--- config.mk ---
export PLATFORM = ihp-sg13g2
export DESIGN_NAME = id_ex_stage
export DESIGN_NICKNAME = d
export VERILOG_FILES = /design/src/rtl/mips_pkg.sv /design/src/rtl/hazard_detect.sv /design/src/rtl/id_ex_stage.sv
export SDC_FILE = /design/constraint.sdc
export NUM_CORES = 1
export LEC_CHECK = 0
export BUFFER_PORTS_ARGS = -buffer_cell sg13g2_buf_2
export CAP_MARGIN = 20
export CORE_AREA = 20 20 156 159
export DETAILED_ROUTE_END_ITERATION = 10
export DIE_AREA = 0 0 176 179
export PLACE_DENSITY_LB_ADDON = 0.25
export SLEW_MARGIN = 20
export SYNTH_ARGS = -nofsm -noshare
export SYNTH_HDL_FRONTEND = slang
export SYNTH_SLANG_ARGS = --single-unit
--- constraint.sdc ---
create_clock -name clk -period 0.81 [get_ports clk]
set_clock_uncertainty 0.15 [all_clocks]
set_input_delay 0.162 -clock clk [delete_from_list [all_inputs] [get_ports clk]]
set_output_delay 0.162 -clock clk [all_outputs]
set_load 0.02 [all_outputs]
--- src/rtl/mips_pkg.sv ---
// Shared MIPS pipeline definitions: opcodes, ALUOp encodings, the ID/EX control
// bundle and the bubble counter width.
package mips_pkg;

   localparam logic [5:0] OP_RTYPE = 6'd54;
   localparam logic [5:0] OP_SW    = 6'd39;
   localparam logic [5:0] OP_LW    = 6'd40;
   localparam logic [5:0] OP_ADDI  = 6'd41;
   localparam logic [5:0] OP_SUBI  = 6'd42;

   localparam logic [2:0] ALU_ADD   = 3'b000;
   localparam logic [2:0] ALU_SUB   = 3'b001;
   localparam logic [2:0] ALU_RTYPE = 3'b010;

   localparam int CNT_W = 16;

   typedef struct packed {
      logic       memRead;
      logic       memtoReg;
      logic       memWrite;
      logic       aluSrc;
      logic       regWrite;
      logic [2:0] aluOp;
   } ctrl_t;

endpackage

--- src/rtl/hazard_detect.sv ---
// Combinational load-use detector: a load in EX whose destination is read by
// the instruction sitting in ID.
module hazard_detect (
   input  logic       exValid,
   input  logic       exMemRead,
   input  logic [4:0] exDst,
   input  logic       idValid,
   input  logic       idRegDst,
   input  logic       idMemWrite,
   input  logic [4:0] idRs,
   input  logic [4:0] idRt,
   output logic       loadUse
);

   logic rtIsSource;

   // rt is only a source for R-type (RegDst) and store (store data) forms.
   assign rtIsSource = idRegDst | idMemWrite;

   assign loadUse = exValid & exMemRead & (exDst != 5'd0) & idValid &
                    ((exDst == idRs) | (rtIsSource & (exDst == idRt)));

endmodule

--- src/rtl/id_ex_stage.sv ---
// ID/EX pipeline register with flush, downstream stall and optional load-use
// interlock (enabled by defining ID_EX_HAZARD_EN).
module id_ex_stage
   import mips_pkg::*;
(
   input  logic             clk,
   input  logic             rst_n,
   input  logic             id_valid,
   input  logic             id_RegDst,
   input  logic             id_MemRead,
   input  logic             id_MemtoReg,
   input  logic             id_MemWrite,
   input  logic             id_ALUSrc,
   input  logic             id_RegWrite,
   input  logic [2:0]       id_ALUOp,
   input  logic [4:0]       id_rs,
   input  logic [4:0]       id_rt,
   input  logic [4:0]       id_rd,
   input  logic [31:0]      id_rs_data,
   input  logic [31:0]      id_rt_data,
   input  logic [15:0]      id_imm,
   input  logic [5:0]       id_funct,
   input  logic             flush,
   input  logic             ex_stall,
   output logic             ex_valid,
   output logic             ex_MemRead,
   output logic             ex_MemtoReg,
   output logic             ex_MemWrite,
   output logic             ex_ALUSrc,
   output logic             ex_RegWrite,
   output logic [2:0]       ex_ALUOp,
   output logic [31:0]      ex_rs_data,
   output logic [31:0]      ex_rt_data,
   output logic [31:0]      ex_imm32,
   output logic [5:0]       ex_funct,
   output logic [4:0]       ex_dst,
   output logic             id_stall,
   output logic [CNT_W-1:0] bubble_cnt
);

   localparam logic [CNT_W-1:0] CNT_MAX = {CNT_W{1'b1}};

   // Handshake: id_stall is the inverse of "ready" toward IF/ID. The decode slot
   // is consumed on a rising edge only when id_stall=0; flush wins over both stalls.
   ctrl_t            idCtrl;
   ctrl_t            exCtrl;
   logic             loadUse;
   logic [CNT_W-1:0] bubbleCnt;

   assign idCtrl = '{memRead:  id_MemRead,
                     memtoReg: id_MemtoReg,
                     memWrite: id_MemWrite,
                     aluSrc:   id_ALUSrc,
                     regWrite: id_RegWrite,
                     aluOp:    id_ALUOp};

`ifdef ID_EX_HAZARD_EN
   hazard_detect uHazard (
      .exValid    (ex_valid),
      .exMemRead  (exCtrl.memRead),
      .exDst      (ex_dst),
      .idValid    (id_valid),
      .idRegDst   (id_RegDst),
      .idMemWrite (id_MemWrite),
      .idRs       (id_rs),
      .idRt       (id_rt),
      .loadUse    (loadUse)
   );

   always_ff @(posedge clk or negedge rst_n) begin
      if (!rst_n)
         bubbleCnt <= '0;
      else if (!flush && !ex_stall && loadUse && bubbleCnt != CNT_MAX)
         bubbleCnt <= bubbleCnt + 1'b1;
   end
`else
   logic unusedRs;

   // Without the interlock the source register number has no consumer.
   assign unusedRs  = ^id_rs;
   assign loadUse   = 1'b0;
   assign bubbleCnt = '0;
`endif

   assign id_stall   = rst_n & ~flush & (ex_stall | loadUse);
   assign bubble_cnt = bubbleCnt;

   always_ff @(posedge clk or negedge rst_n) begin
      if (!rst_n) begin
         ex_valid   <= 1'b0;
         exCtrl     <= '0;
         ex_rs_data <= '0;
         ex_rt_data <= '0;
         ex_imm32   <= '0;
         ex_funct   <= '0;
         ex_dst     <= '0;
      end else if (flush) begin
         ex_valid <= 1'b0;
         exCtrl   <= '0;
      end else if (ex_stall) begin
         ex_valid <= ex_valid;
      end else if (loadUse) begin
         ex_valid <= 1'b0;
         exCtrl   <= '0;
      end else begin
         ex_valid   <= id_valid;
         exCtrl     <= id_valid ? idCtrl : '0;
         ex_rs_data <= id_rs_data;
         ex_rt_data <= id_rt_data;
         ex_imm32   <= {{16{id_imm[15]}}, id_imm};
         ex_funct   <= id_funct;
         ex_dst     <= id_RegDst ? id_rd : id_rt;
      end
   end

   assign ex_MemRead  = exCtrl.memRead;
   assign ex_MemtoReg = exCtrl.memtoReg;
   assign ex_MemWrite = exCtrl.memWrite;
   assign ex_ALUSrc   = exCtrl.aluSrc;
   assign ex_RegWrite = exCtrl.regWrite;
   assign ex_ALUOp    = exCtrl.aluOp;

endmodule
==> results.cfg, run 1 <==
[setup_path]
reg2reg_slack_ns = 0.06
r2r_end = ex_ALUOp[2]$_DFFE_PN0P_
worstRegToRegCells = 4
start_kind = flip-flop
arrival_ns = 0.79
cp-end-kind = output pin
r2r-start = ex_ALUOp[2]$_DFFE_PN0P_
critPathRequiredTime_ns = 0.50
cp_max_fo = 8
critPathKind = flip-flop to output pin

[die]
taps = 0
dieArea_um2 = 31500
ioPinCount = 248
fp.coreArea_um2 = 18490
rows = 36
start_util = 0.4138
die_w_um = 176
die_y_um = 179

[power_and_ir_drop]
power.leakage_nw = 461.3
power_density_nw_per_um2 = 1003
irDropWorstVdd_v = 0.009836

[cells_and_area]
register_area_um2 = 5071
syn2layout_area_growth_pct = 88.90
multiInputGateArea_um2 = 2041
final_nets = 843
drive_above_1_share = 0.5068
fillerInstances = 596
diodes = 0

[route]
vias = 3691
wire_per_inst_um = 32.54
drtIter0Drc = 175
wl_um = 24010
final_antenna_net_count = 0
route.detailed.drc = 0
viasPerCell = 5.001
dr.pass1.iters = 4

[timing]
finalSetupViolations = 124
fin_hold_ws_ns = 0.01216
drv_fanout = 1
fmax_mhz = 909.4
rsz0062_at_grt = yes
fin_crit_sh = 1.358
drv_slew = 0
tns_ns = -16.69
hold_viol_final = 0
slew_headroom = 0.9217
tightestPinTransition_ns = 0.1962
finalCriticalPeriod_ns = 1.100
setup_ws_ns = -0.2896

[place]
place_congestion = 0.5821
io_buffer_count = 226
dp_hpwl_um = 14790
dpl_worst_slack_ns = -0.2444

[grt]
grt_max_degree = 17
grt_pass1_wl_um = 33100
grt_usage = 0.09927
grt_pass1_vias = 3970
grt_overflow = 0
antenna_found_initial = 0

[yosys]
synth.avg_cell_area_um2 = 28.02
ys_warn_count = 1
synth_top_area_frac = 0.6404
ys_top_cells_by_area = dfrbpq_1, mux2_1, buf_16
syn_area_um2 = 7650
yosys.cell_types.count = 12
synth_top_area_cell = dfrbpq_1
ys_seq_area_frac = 0.6404
syn_inst = 273
ys_seq_elements = 100

[clock_network]
cts_buffers = 17
clockRootBuffer = buf_4
clk_latency_ns = 0.34
cts_htree_levels = 4
max-clock-path-buffers = 2
clkTransAtPathRegs_ns = 0.04
cts_tree = built
cts.sink_count = 100

[job]
maxCapViolations = 0

[run_status]
violations = max-fanout violations, negative setup slack
status = finished, violations left

[hold_path]
hold_path_class = input port to asynchronous set/reset pin
[registers in the layout, summed over array words and instances (netlist names), 3 cells and up]
register,flops
ex_funct,6
ex_ALUOp,3
ex_rs_data,32
ex_imm32,16
ex_dst,5
ex_rt_data,32
[layout by cell type (no fill, tap or decap), drive strengths merged]
cell / n
inv: 12
buf: 375
nand3b: 8
dlygate4sd2: 2
nand2: 10
dlygate4sd3: 107
tielo: 16
a21oi: 9
nand2b: 1
nor2: 2
dfrbpq: 100
mux2: 96
[critical path, cell delays in order, from the launching register on]
cell and delay (ns):
dfrbpq_2 0.20, buf_8 0.09, buf_16 0.08, buf_8 0.08
[worst max path at each step]
stage                     cells after the start  slack, ns                     start                          to
final                                         3      -0.29  ex_imm32[15]$_DFFE_PN0P_                ex_imm32[29]
after global routing                          3      -0.34  ex_imm32[15]$_DFFE_PN0P_                ex_imm32[29]
after CTS                                     3      -0.30  ex_imm32[15]$_DFFE_PN0P_                ex_imm32[24]
after detailed placement                      6      -0.24                     flush  ex_rt_data[27]$_DFFE_PN0P_
after global placement                        5      -0.24                     flush   ex_rs_data[5]$_DFFE_PN0P_
after floorplan                               4      -0.06                     flush    ex_imm32[15]$_DFFE_PN0P_
[cell families (layout without fill, tap and decap cells)]
logic type,count (synthesis),after routing,synth area share
simple gates,21,21,0.02633
mux,96,96,0.2277
buf+inv,46,496,0.09393
compound gates,9,9,0.01067
other cells,1,16,0.0009488
flops,100,100,0.6404
[final cells by class]
cell class | count | share of cell area
Tie cell | 16 | 0.008036
Clock buffer | 17 | 0.02712
Timing Repair Buffer | 467 | 0.4681
Sequential cell | 100 | 0.3510
Multi-Input combinational cell | 126 | 0.1413
Clock inverter | 12 | 0.004520
[report_power, final]
part,switching (W),internal [W],total (W)
Sequential,0.000370,0.00758,0.00795
Clock,0.00123,0.00154,0.00277
Combinational,0.00132,0.00245,0.00378
[Yosys cell counts]
| library cell | instances |
|---|---|
| dfrbpq_1 | 100 |
| mux2_1 | 96 |
| buf_1 | 34 |
| buf_16 | 10 |
| nand2_1 | 10 |
| a21oi_1 | 9 |
| nand3b_1 | 8 |
| buf_2 | 2 |
| nand2b_1 | 1 |
| nor2_1 | 1 |
| nor2_2 | 1 |
| tielo | 1 |
[routing by layer]
layer	track usage	vias to the layer above	wire, um
Metal4	0.001326	0	287
Metal5	0	-	0
Metal3	0.1320	49	9042
Metal2	0.2842	1734	14680
Metal1	-	1908	-
[per-stage QoR]
step           power (W)  area, um2    util  std cells
2_1_floorplan   0.008791       7762       -        288
3_3_place_gp    0.009810       9918  0.5365        523
3_5_place_dp    0.009827       9918  0.5365        523
4_1_cts          0.01432      14200  0.7682        708
5_1_grt          0.01494      14450  0.7817        738
6_report         0.01450      14450  0.7817        738
[timing repair]
| item | 4_1_cts | 5_1_grt |
|---|---|---|
| resized for setup | 204 | 9 |
| endpoints found under the setup margin | 117 | 125 |
| pin swaps | 1 | 2 |
| hold buffers | 108 | 2 |
| setup buffers | 50 | 31 |
| endpoints found under the hold margin | 100 | 8 |
No activity file was read; power rests on OpenSTA's default activity.
==> run 2: changes to the inputs <==
--- a/config.mk
+++ b/config.mk
@@ -5,11 +5,13 @@
 export SDC_FILE = /design/constraint.sdc
 export NUM_CORES = 1
 export LEC_CHECK = 0
+export ABC_AREA = 1
+export ABC_CLOCK_PERIOD_IN_PS = 810
 export BUFFER_PORTS_ARGS = -buffer_cell sg13g2_buf_2
 export CAP_MARGIN = 20
-export CORE_AREA = 20 20 156 159
+export CORE_AREA = 20 20 161 164
 export DETAILED_ROUTE_END_ITERATION = 10
-export DIE_AREA = 0 0 176 179
+export DIE_AREA = 0 0 181 184
 export PLACE_DENSITY_LB_ADDON = 0.25
 export SLEW_MARGIN = 20
 export SYNTH_ARGS = -nofsm -noshare
==> results.cfg, run 2 <==
[timing]
rsz0062_at_grt = yes
finalCriticalPeriod_ns = 1.043
tightestPinTransition_ns = 0.2140
fmax_mhz = 958.7
setup_ws_ns = -0.2330
fin_hold_ws_ns = -0.001574
tns_ns = -11.49
slew_headroom = 0.9146
fin_crit_sh = 1.288
hold_viol_final = 3
drv_slew = 0
finalSetupViolations = 124
drv_fanout = 1

[cells_and_area]
final_cell_mix = buf_8, buf_2, dlygate4sd3_1
final_util = 0.8129
top_regs = ex_rs_data x32, ex_rt_data x32, ex_imm32 x16
final_nets = 1067
syn2layout_area_growth_pct = 90.72
final_common_cell = buf_8
drive_above_1_share = 0.4948
fillerInstances = 596
design_area_um2 = 15990
diodes = 0

[route]
drtIter0Drc = 422
route.detailed.drc = 0
vias = 5164
wire_per_inst_um = 32.02
wl_um = 30800
dr.pass1.iters = 5
viasPerCell = 5.368
final_antenna_net_count = 0

[yosys]
yosys.cell_types.count = 14
syn_area_um2 = 8384
syn_inst = 477
yosys-top-cells-count = dfrbpq_1, inv_1, o21ai_1, nand2_2, nand2_1
synth.avg_cell_area_um2 = 17.58
synth_top_area_cell = dfrbpq_1
synth_flop_cell = dfrbpq_1
ys_seq_area_frac = 0.5843
ys_top_cells_by_area = dfrbpq_1, o21ai_1, nand2_2
synth_top_area_frac = 0.5843
ys_seq_elements = 100
ys_warn_count = 1
yosysMostFrequentCell = dfrbpq_1

[setup_path]
r2r-start = ex_rs_data[19]$_DFFE_PN0P_
cp_max_fo = 8
reg2reg_slack_ns = -0.02
arrival_ns = 0.73
cp-end-kind = output pin
path_cells = buf_8 -> buf_4
worstRegToRegCells = 4
cp_slowest_cell = dfrbpq_2
critPathKind = flip-flop to output pin
r2r_end = ex_rs_data[19]$_DFFE_PN0P_
critPathRequiredTime_ns = 0.50
cpPeakStageDelay_ns = 0.22
start_kind = flip-flop

[die]
rows = 37
ioPinCount = 248
start_util = 0.4263
die_y_um = 184
taps = 0
fp.coreArea_um2 = 19670
dieArea_um2 = 33300
die_w_um = 181

[place]
dp_hpwl_um = 16560
place_area_um2 = 10670
io_buffer_count = 226
place_congestion = 0.6253

[grt]
antenna_found_initial = 0
grt-busiest-layer = Metal2
grt_util_metal2 = 0.3112
grt_overflow = 0
grt_pass1_vias = 5058
grt_max_degree = 17
grt_use_metal3 = 0.1580
grt_pass1_wl_um = 41080
grtUsagemetal4 = 0.006590
grt_usage = 0.1138

[power_and_ir_drop]
irDropWorstVdd_v = 0.01151
power_density_nw_per_um2 = 1012
power.leakage_nw = 470.8
total_power_w = 0.01618

[run_status]
violations = negative hold slack, max-fanout violations, negative setup slack
status = finished, violations left

[clock_network]
clockRootBuffer = buf_8
max-clock-path-buffers = 2
cts_htree_levels = 4
clk_latency_ns = 0.29
cts.sink_count = 100
clkTransAtPathRegs_ns = 0.03
cts_buffers = 17
cts_tree = built

[job]
maxCapViolations = 0

[hold_path]
hold_path_class = input port to asynchronous set/reset pin
-- run 2: cell count changes after synthesis, sizes merged --
cell,delta
a21oi,-9
nand2b,-1
nand3,+8
mux2,-96
buf,+8
inv,+91
nand3b,-8
nand2,+123
o21ai,+87
nor2b,+1
-- run 2: where the power goes --
| part | internal [W] | switching [W] | total [W] |
|---|---|---|---|
| combinational | 0.00221 | 0.00148 | 0.00369 |
| sequential | 0.00751 | 0.000357 | 0.00787 |
| clock | 0.00300 | 0.00161 | 0.00462 |
| total | 0.0127 | 0.00345 | 0.0162 |
-- run 2: kinds of logic after synthesis --
group                  synth area share
DFF                              0.5843
AOI/OAI and AO/OA               0.09414
other                         0.0008656
buffers and inverters            0.1630
and+or+nand+nor                  0.1578
-- run 2: area by class of cell --
| class | count | area, um2 | area share |
|---|---|---|---|
| timing repair buffer | 495 | 7352 | 0.4598 |
| clock buffer | 17 | 749.3 | 0.04686 |
| multi-input combinational | 231 | 2126 | 0.1330 |
| clock inverter | 12 | 65.32 | 0.004085 |
| sequential | 100 | 5073 | 0.3173 |
| inverter | 91 | 508.0 | 0.03177 |
| tie | 16 | 116.1 | 0.007262 |
-- run 2: stage by stage --
stage	setup WS, ns	instances
floorplan	-0.01080	492
global placement	-0.2073	734
detailed placement	-0.4098	737
CTS	-0.2171	923
global route	-0.2814	962
finish	-0.2330	962
-- run 2: timing repair --
item	4_1_cts	5_1_grt
setup buffers	49	43
gates resized for setup	218	38
endpoints found under the setup margin	131	156
hold buffers	110	1
endpoints found under the hold margin	110	6
pin swaps	1	6
-- run 2: worst max path at each step --
stage,endpoint,slack [ns],startpoint
6_report,ex_imm32[22],-0.23,ex_imm32[15]$_DFFE_PN0P_
4_1_cts,ex_imm32[17],-0.22,ex_imm32[15]$_DFFE_PN0P_
2_1_floorplan,ex_funct[0]$_DFFE_PN0P_,-0.01,flush
5_1_grt,ex_imm32[22],-0.28,ex_imm32[15]$_DFFE_PN0P_
3_5_place_dp,ex_rt_data[21]$_DFFE_PN0P_,-0.41,flush
3_3_place_gp,ex_rt_data[29]$_DFFE_PN0P_,-0.21,flush
-- run 2: worst max-delay path: cells and delay by family, from the launching register on --
kind	cells	cell delay, ns
flops	1	0.22
buf+inv	2	0.21
-- run 2: routing by layer --
layer / wire, um / up-vias
Metal4: 1784 / 2
Metal1: - / 2438
Metal3: 11820 / 226
Metal2: 17190 / 2498
Metal5: 1 / -
==> run 3: changes to the inputs <==
--- a/config.mk
+++ b/config.mk
@@ -9,9 +9,10 @@
 export ABC_CLOCK_PERIOD_IN_PS = 810
 export BUFFER_PORTS_ARGS = -buffer_cell sg13g2_buf_2
 export CAP_MARGIN = 20
-export CORE_AREA = 20 20 161 164
+export CORE_AREA = 20 20 205 208
 export DETAILED_ROUTE_END_ITERATION = 10
-export DIE_AREA = 0 0 181 184
+export DIE_AREA = 0 0 225 228
+export GPL_TIMING_DRIVEN = 0
 export PLACE_DENSITY_LB_ADDON = 0.25
 export SLEW_MARGIN = 20
 export SYNTH_ARGS = -nofsm -noshare
==> results.cfg, run 3 (synthesized netlist as in run 2, its figures left out) <==
[cells_and_area]
design_area_um2 = 16310
final_util = 0.4764
register_area_um2 = 5073
top_regs = ex_rs_data x32, ex_rt_data x32, ex_imm32 x16
multiInputGateArea_um2 = 2116
drive_above_1_share = 0.5089
syn2layout_area_growth_pct = 94.50
final_nets = 1056
diodes = 0
final_common_cell = buf_8
final_cell_mix = buf_8, buf_2, dlygate4sd3_1
fillerInstances = 1906

[clock_network]
clk_latency_ns = 0.29
cts_buffers = 17
cts_tree = built
cts_htree_levels = 4
max-clock-path-buffers = 2
cts.sink_count = 100
clkTransAtPathRegs_ns = 0.03
clockRootBuffer = buf_8

[route]
metal2_length_um = 14500
route.detailed.drc = 0
wl_metal3_um = 11800
wire_per_inst_um = 27.89
wl_metal4_um = 213
vias = 4470
wl_um = 26520
viasPerCell = 4.700
drtIter0Drc = 198
final_antenna_net_count = 0
dr.pass1.iters = 4

[timing]
hold_viol_final = 0
slew_headroom = 0.8940
finalCriticalPeriod_ns = 1.080
drv_slew = 0
fmax_mhz = 926.3
fin_crit_sh = 1.333
drv_fanout = 1
tightestPinTransition_ns = 0.2659
rsz0062_at_grt = yes
setup_ws_ns = -0.2696
tns_ns = -11.81
finalSetupViolations = 119

[power_and_ir_drop]
power.leakage_nw = 1334
irDropWorstVdd_v = 0.02827
power_density_nw_per_um2 = 988.0

[die]
dieArea_um2 = 51300
taps = 0
die_w_um = 225
rows = 49
ioPinCount = 248
fp.coreArea_um2 = 34230
die_y_um = 228
start_util = 0.2450

[run_status]
status = finished, violations left
violations = max-fanout violations, negative setup slack

[hold_path]
hold_path_class = input port to flip-flop
min_from = id_RegDst
holdPathEnd = ex_dst[0]$_DFFE_PN0P_
hold_depth = 5

[grt]
grt_usage = 0.06801
grt_overflow = 0
grt_max_degree = 17
grt_pass1_vias = 4834
grt_pass1_wl_um = 38280
antenna_found_initial = 0

[setup_path]
path_cells = buf_8 -> buf_2 -> buf_8
path_delay_family = buffers and inverters
path_buf_inv = 3
cp-end-kind = output pin
start_kind = flip-flop
arrival_ns = 0.77
cp_max_fo = 8
worstRegToRegCells = 4
reg2reg_slack_ns = 0.05
r2r-start = ex_imm32[15]$_DFFE_PN0P_
cp_slowest_cell = dfrbpq_2
critPathRequiredTime_ns = 0.50
cp_common_cell = buf_8
critPathKind = flip-flop to output pin
r2r_end = ex_imm32[15]$_DFFE_PN0P_
cpPeakStageDelay_ns = 0.21

[place]
place_area_um2 = 10840
place_congestion = 0.5711
io_buffer_count = 225
dp_hpwl_um = 18700

[job]
maxCapViolations = 0
-- run 3: changes by cell type in the layout (fill, tap and decap cells not counted) --
cell,previous run,this run
buf_1,104,82
buf_16,23,32
buf_4,9,8
buf_8,136,142
dlygate4sd2_1,2,0
dlygate4sd3_1,107,106
inv_1,98,101
inv_2,4,0
inv_4,1,2
nand2_1,60,63
nand2_2,73,70
-- run 3: routing by layer --
metal | track usage | part of all wire | vias to the layer above
Metal2 | 0.1668 | 0.55 | 2016
Metal4 | 0 | 0.0080 | 0
Metal5 | 0 | 0 | -
Metal1 | - | - | 2424
Metal3 | 0.1116 | 0.45 | 30
-- run 3: worst max-delay path by stage --
stage / start / to / slack, ns / depth (start not counted)
finish: ex_imm32[15]$_DFFE_PN0P_ / ex_imm32[19] / -0.27 / 3
CTS: ex_imm32[15]$_DFFE_PN0P_ / ex_imm32[23] / -0.28 / 3
global placement: rst_n / id_stall / -1.19 / 3
detailed placement: flush / ex_rt_data[29]$_DFFE_PN0P_ / -1.10 / 9
global route: ex_imm32[15]$_DFFE_PN0P_ / ex_imm32[19] / -0.34 / 3
floorplan: flush / ex_funct[0]$_DFFE_PN0P_ / -0.01 / 6
-- run 3: layout make-up --
| class | instances | area share |
|---|---|---|
| Timing Repair Buffer | 430 | 0.4114 |
| Sequential cell | 100 | 0.3111 |
| Multi-Input combinational cell | 231 | 0.1297 |
| Buffer | 54 | 0.05964 |
| Clock buffer | 17 | 0.04595 |
| Inverter | 91 | 0.03104 |
| Tie cell | 16 | 0.007121 |
| Clock inverter | 12 | 0.004005 |
-- run 3: power breakdown --
| part | internal (W) | switching, W |
|---|---|---|
| combinational | 0.00234 | 0.00136 |
| sequential | 0.00751 | 0.000300 |
| clock | 0.00300 | 0.00159 |
-- run 3: worst register-to-register path: stages (launching register included) --
cell      delay [ns]
dfrbpq_2        0.21
buf_8           0.10
buf_1           0.07
inv_1           0.03
o21ai_1         0.08
-- run 3: timing repair --
item / CTS / global route
pin swaps: 2 / 2
hold buffers: 106 / 1
hold endpoints to repair: 99 / 1
resized for setup: 304 / 25
setup buffers: 34 / 27
endpoints found under the setup margin: 234 / 155
-- run 3: through the flow --
stage / hold slack (ns) / worst slack, ns / instances / power [W]
6_report: 0.01239 / -0.2696 / 951 / 0.01611
5_1_grt: 0.005810 / -0.3357 / 951 / 0.01676
4_1_cts: -0.004551 / -0.2815 / 927 / 0.01604
3_5_place_dp: 0.1358 / -1.099 / 759 / 0.009663
3_3_place_gp: 0.1312 / -1.193 / 717 / 0.009597
2_1_floorplan: 0.1047 / -0.01080 / 492 / 0.008602
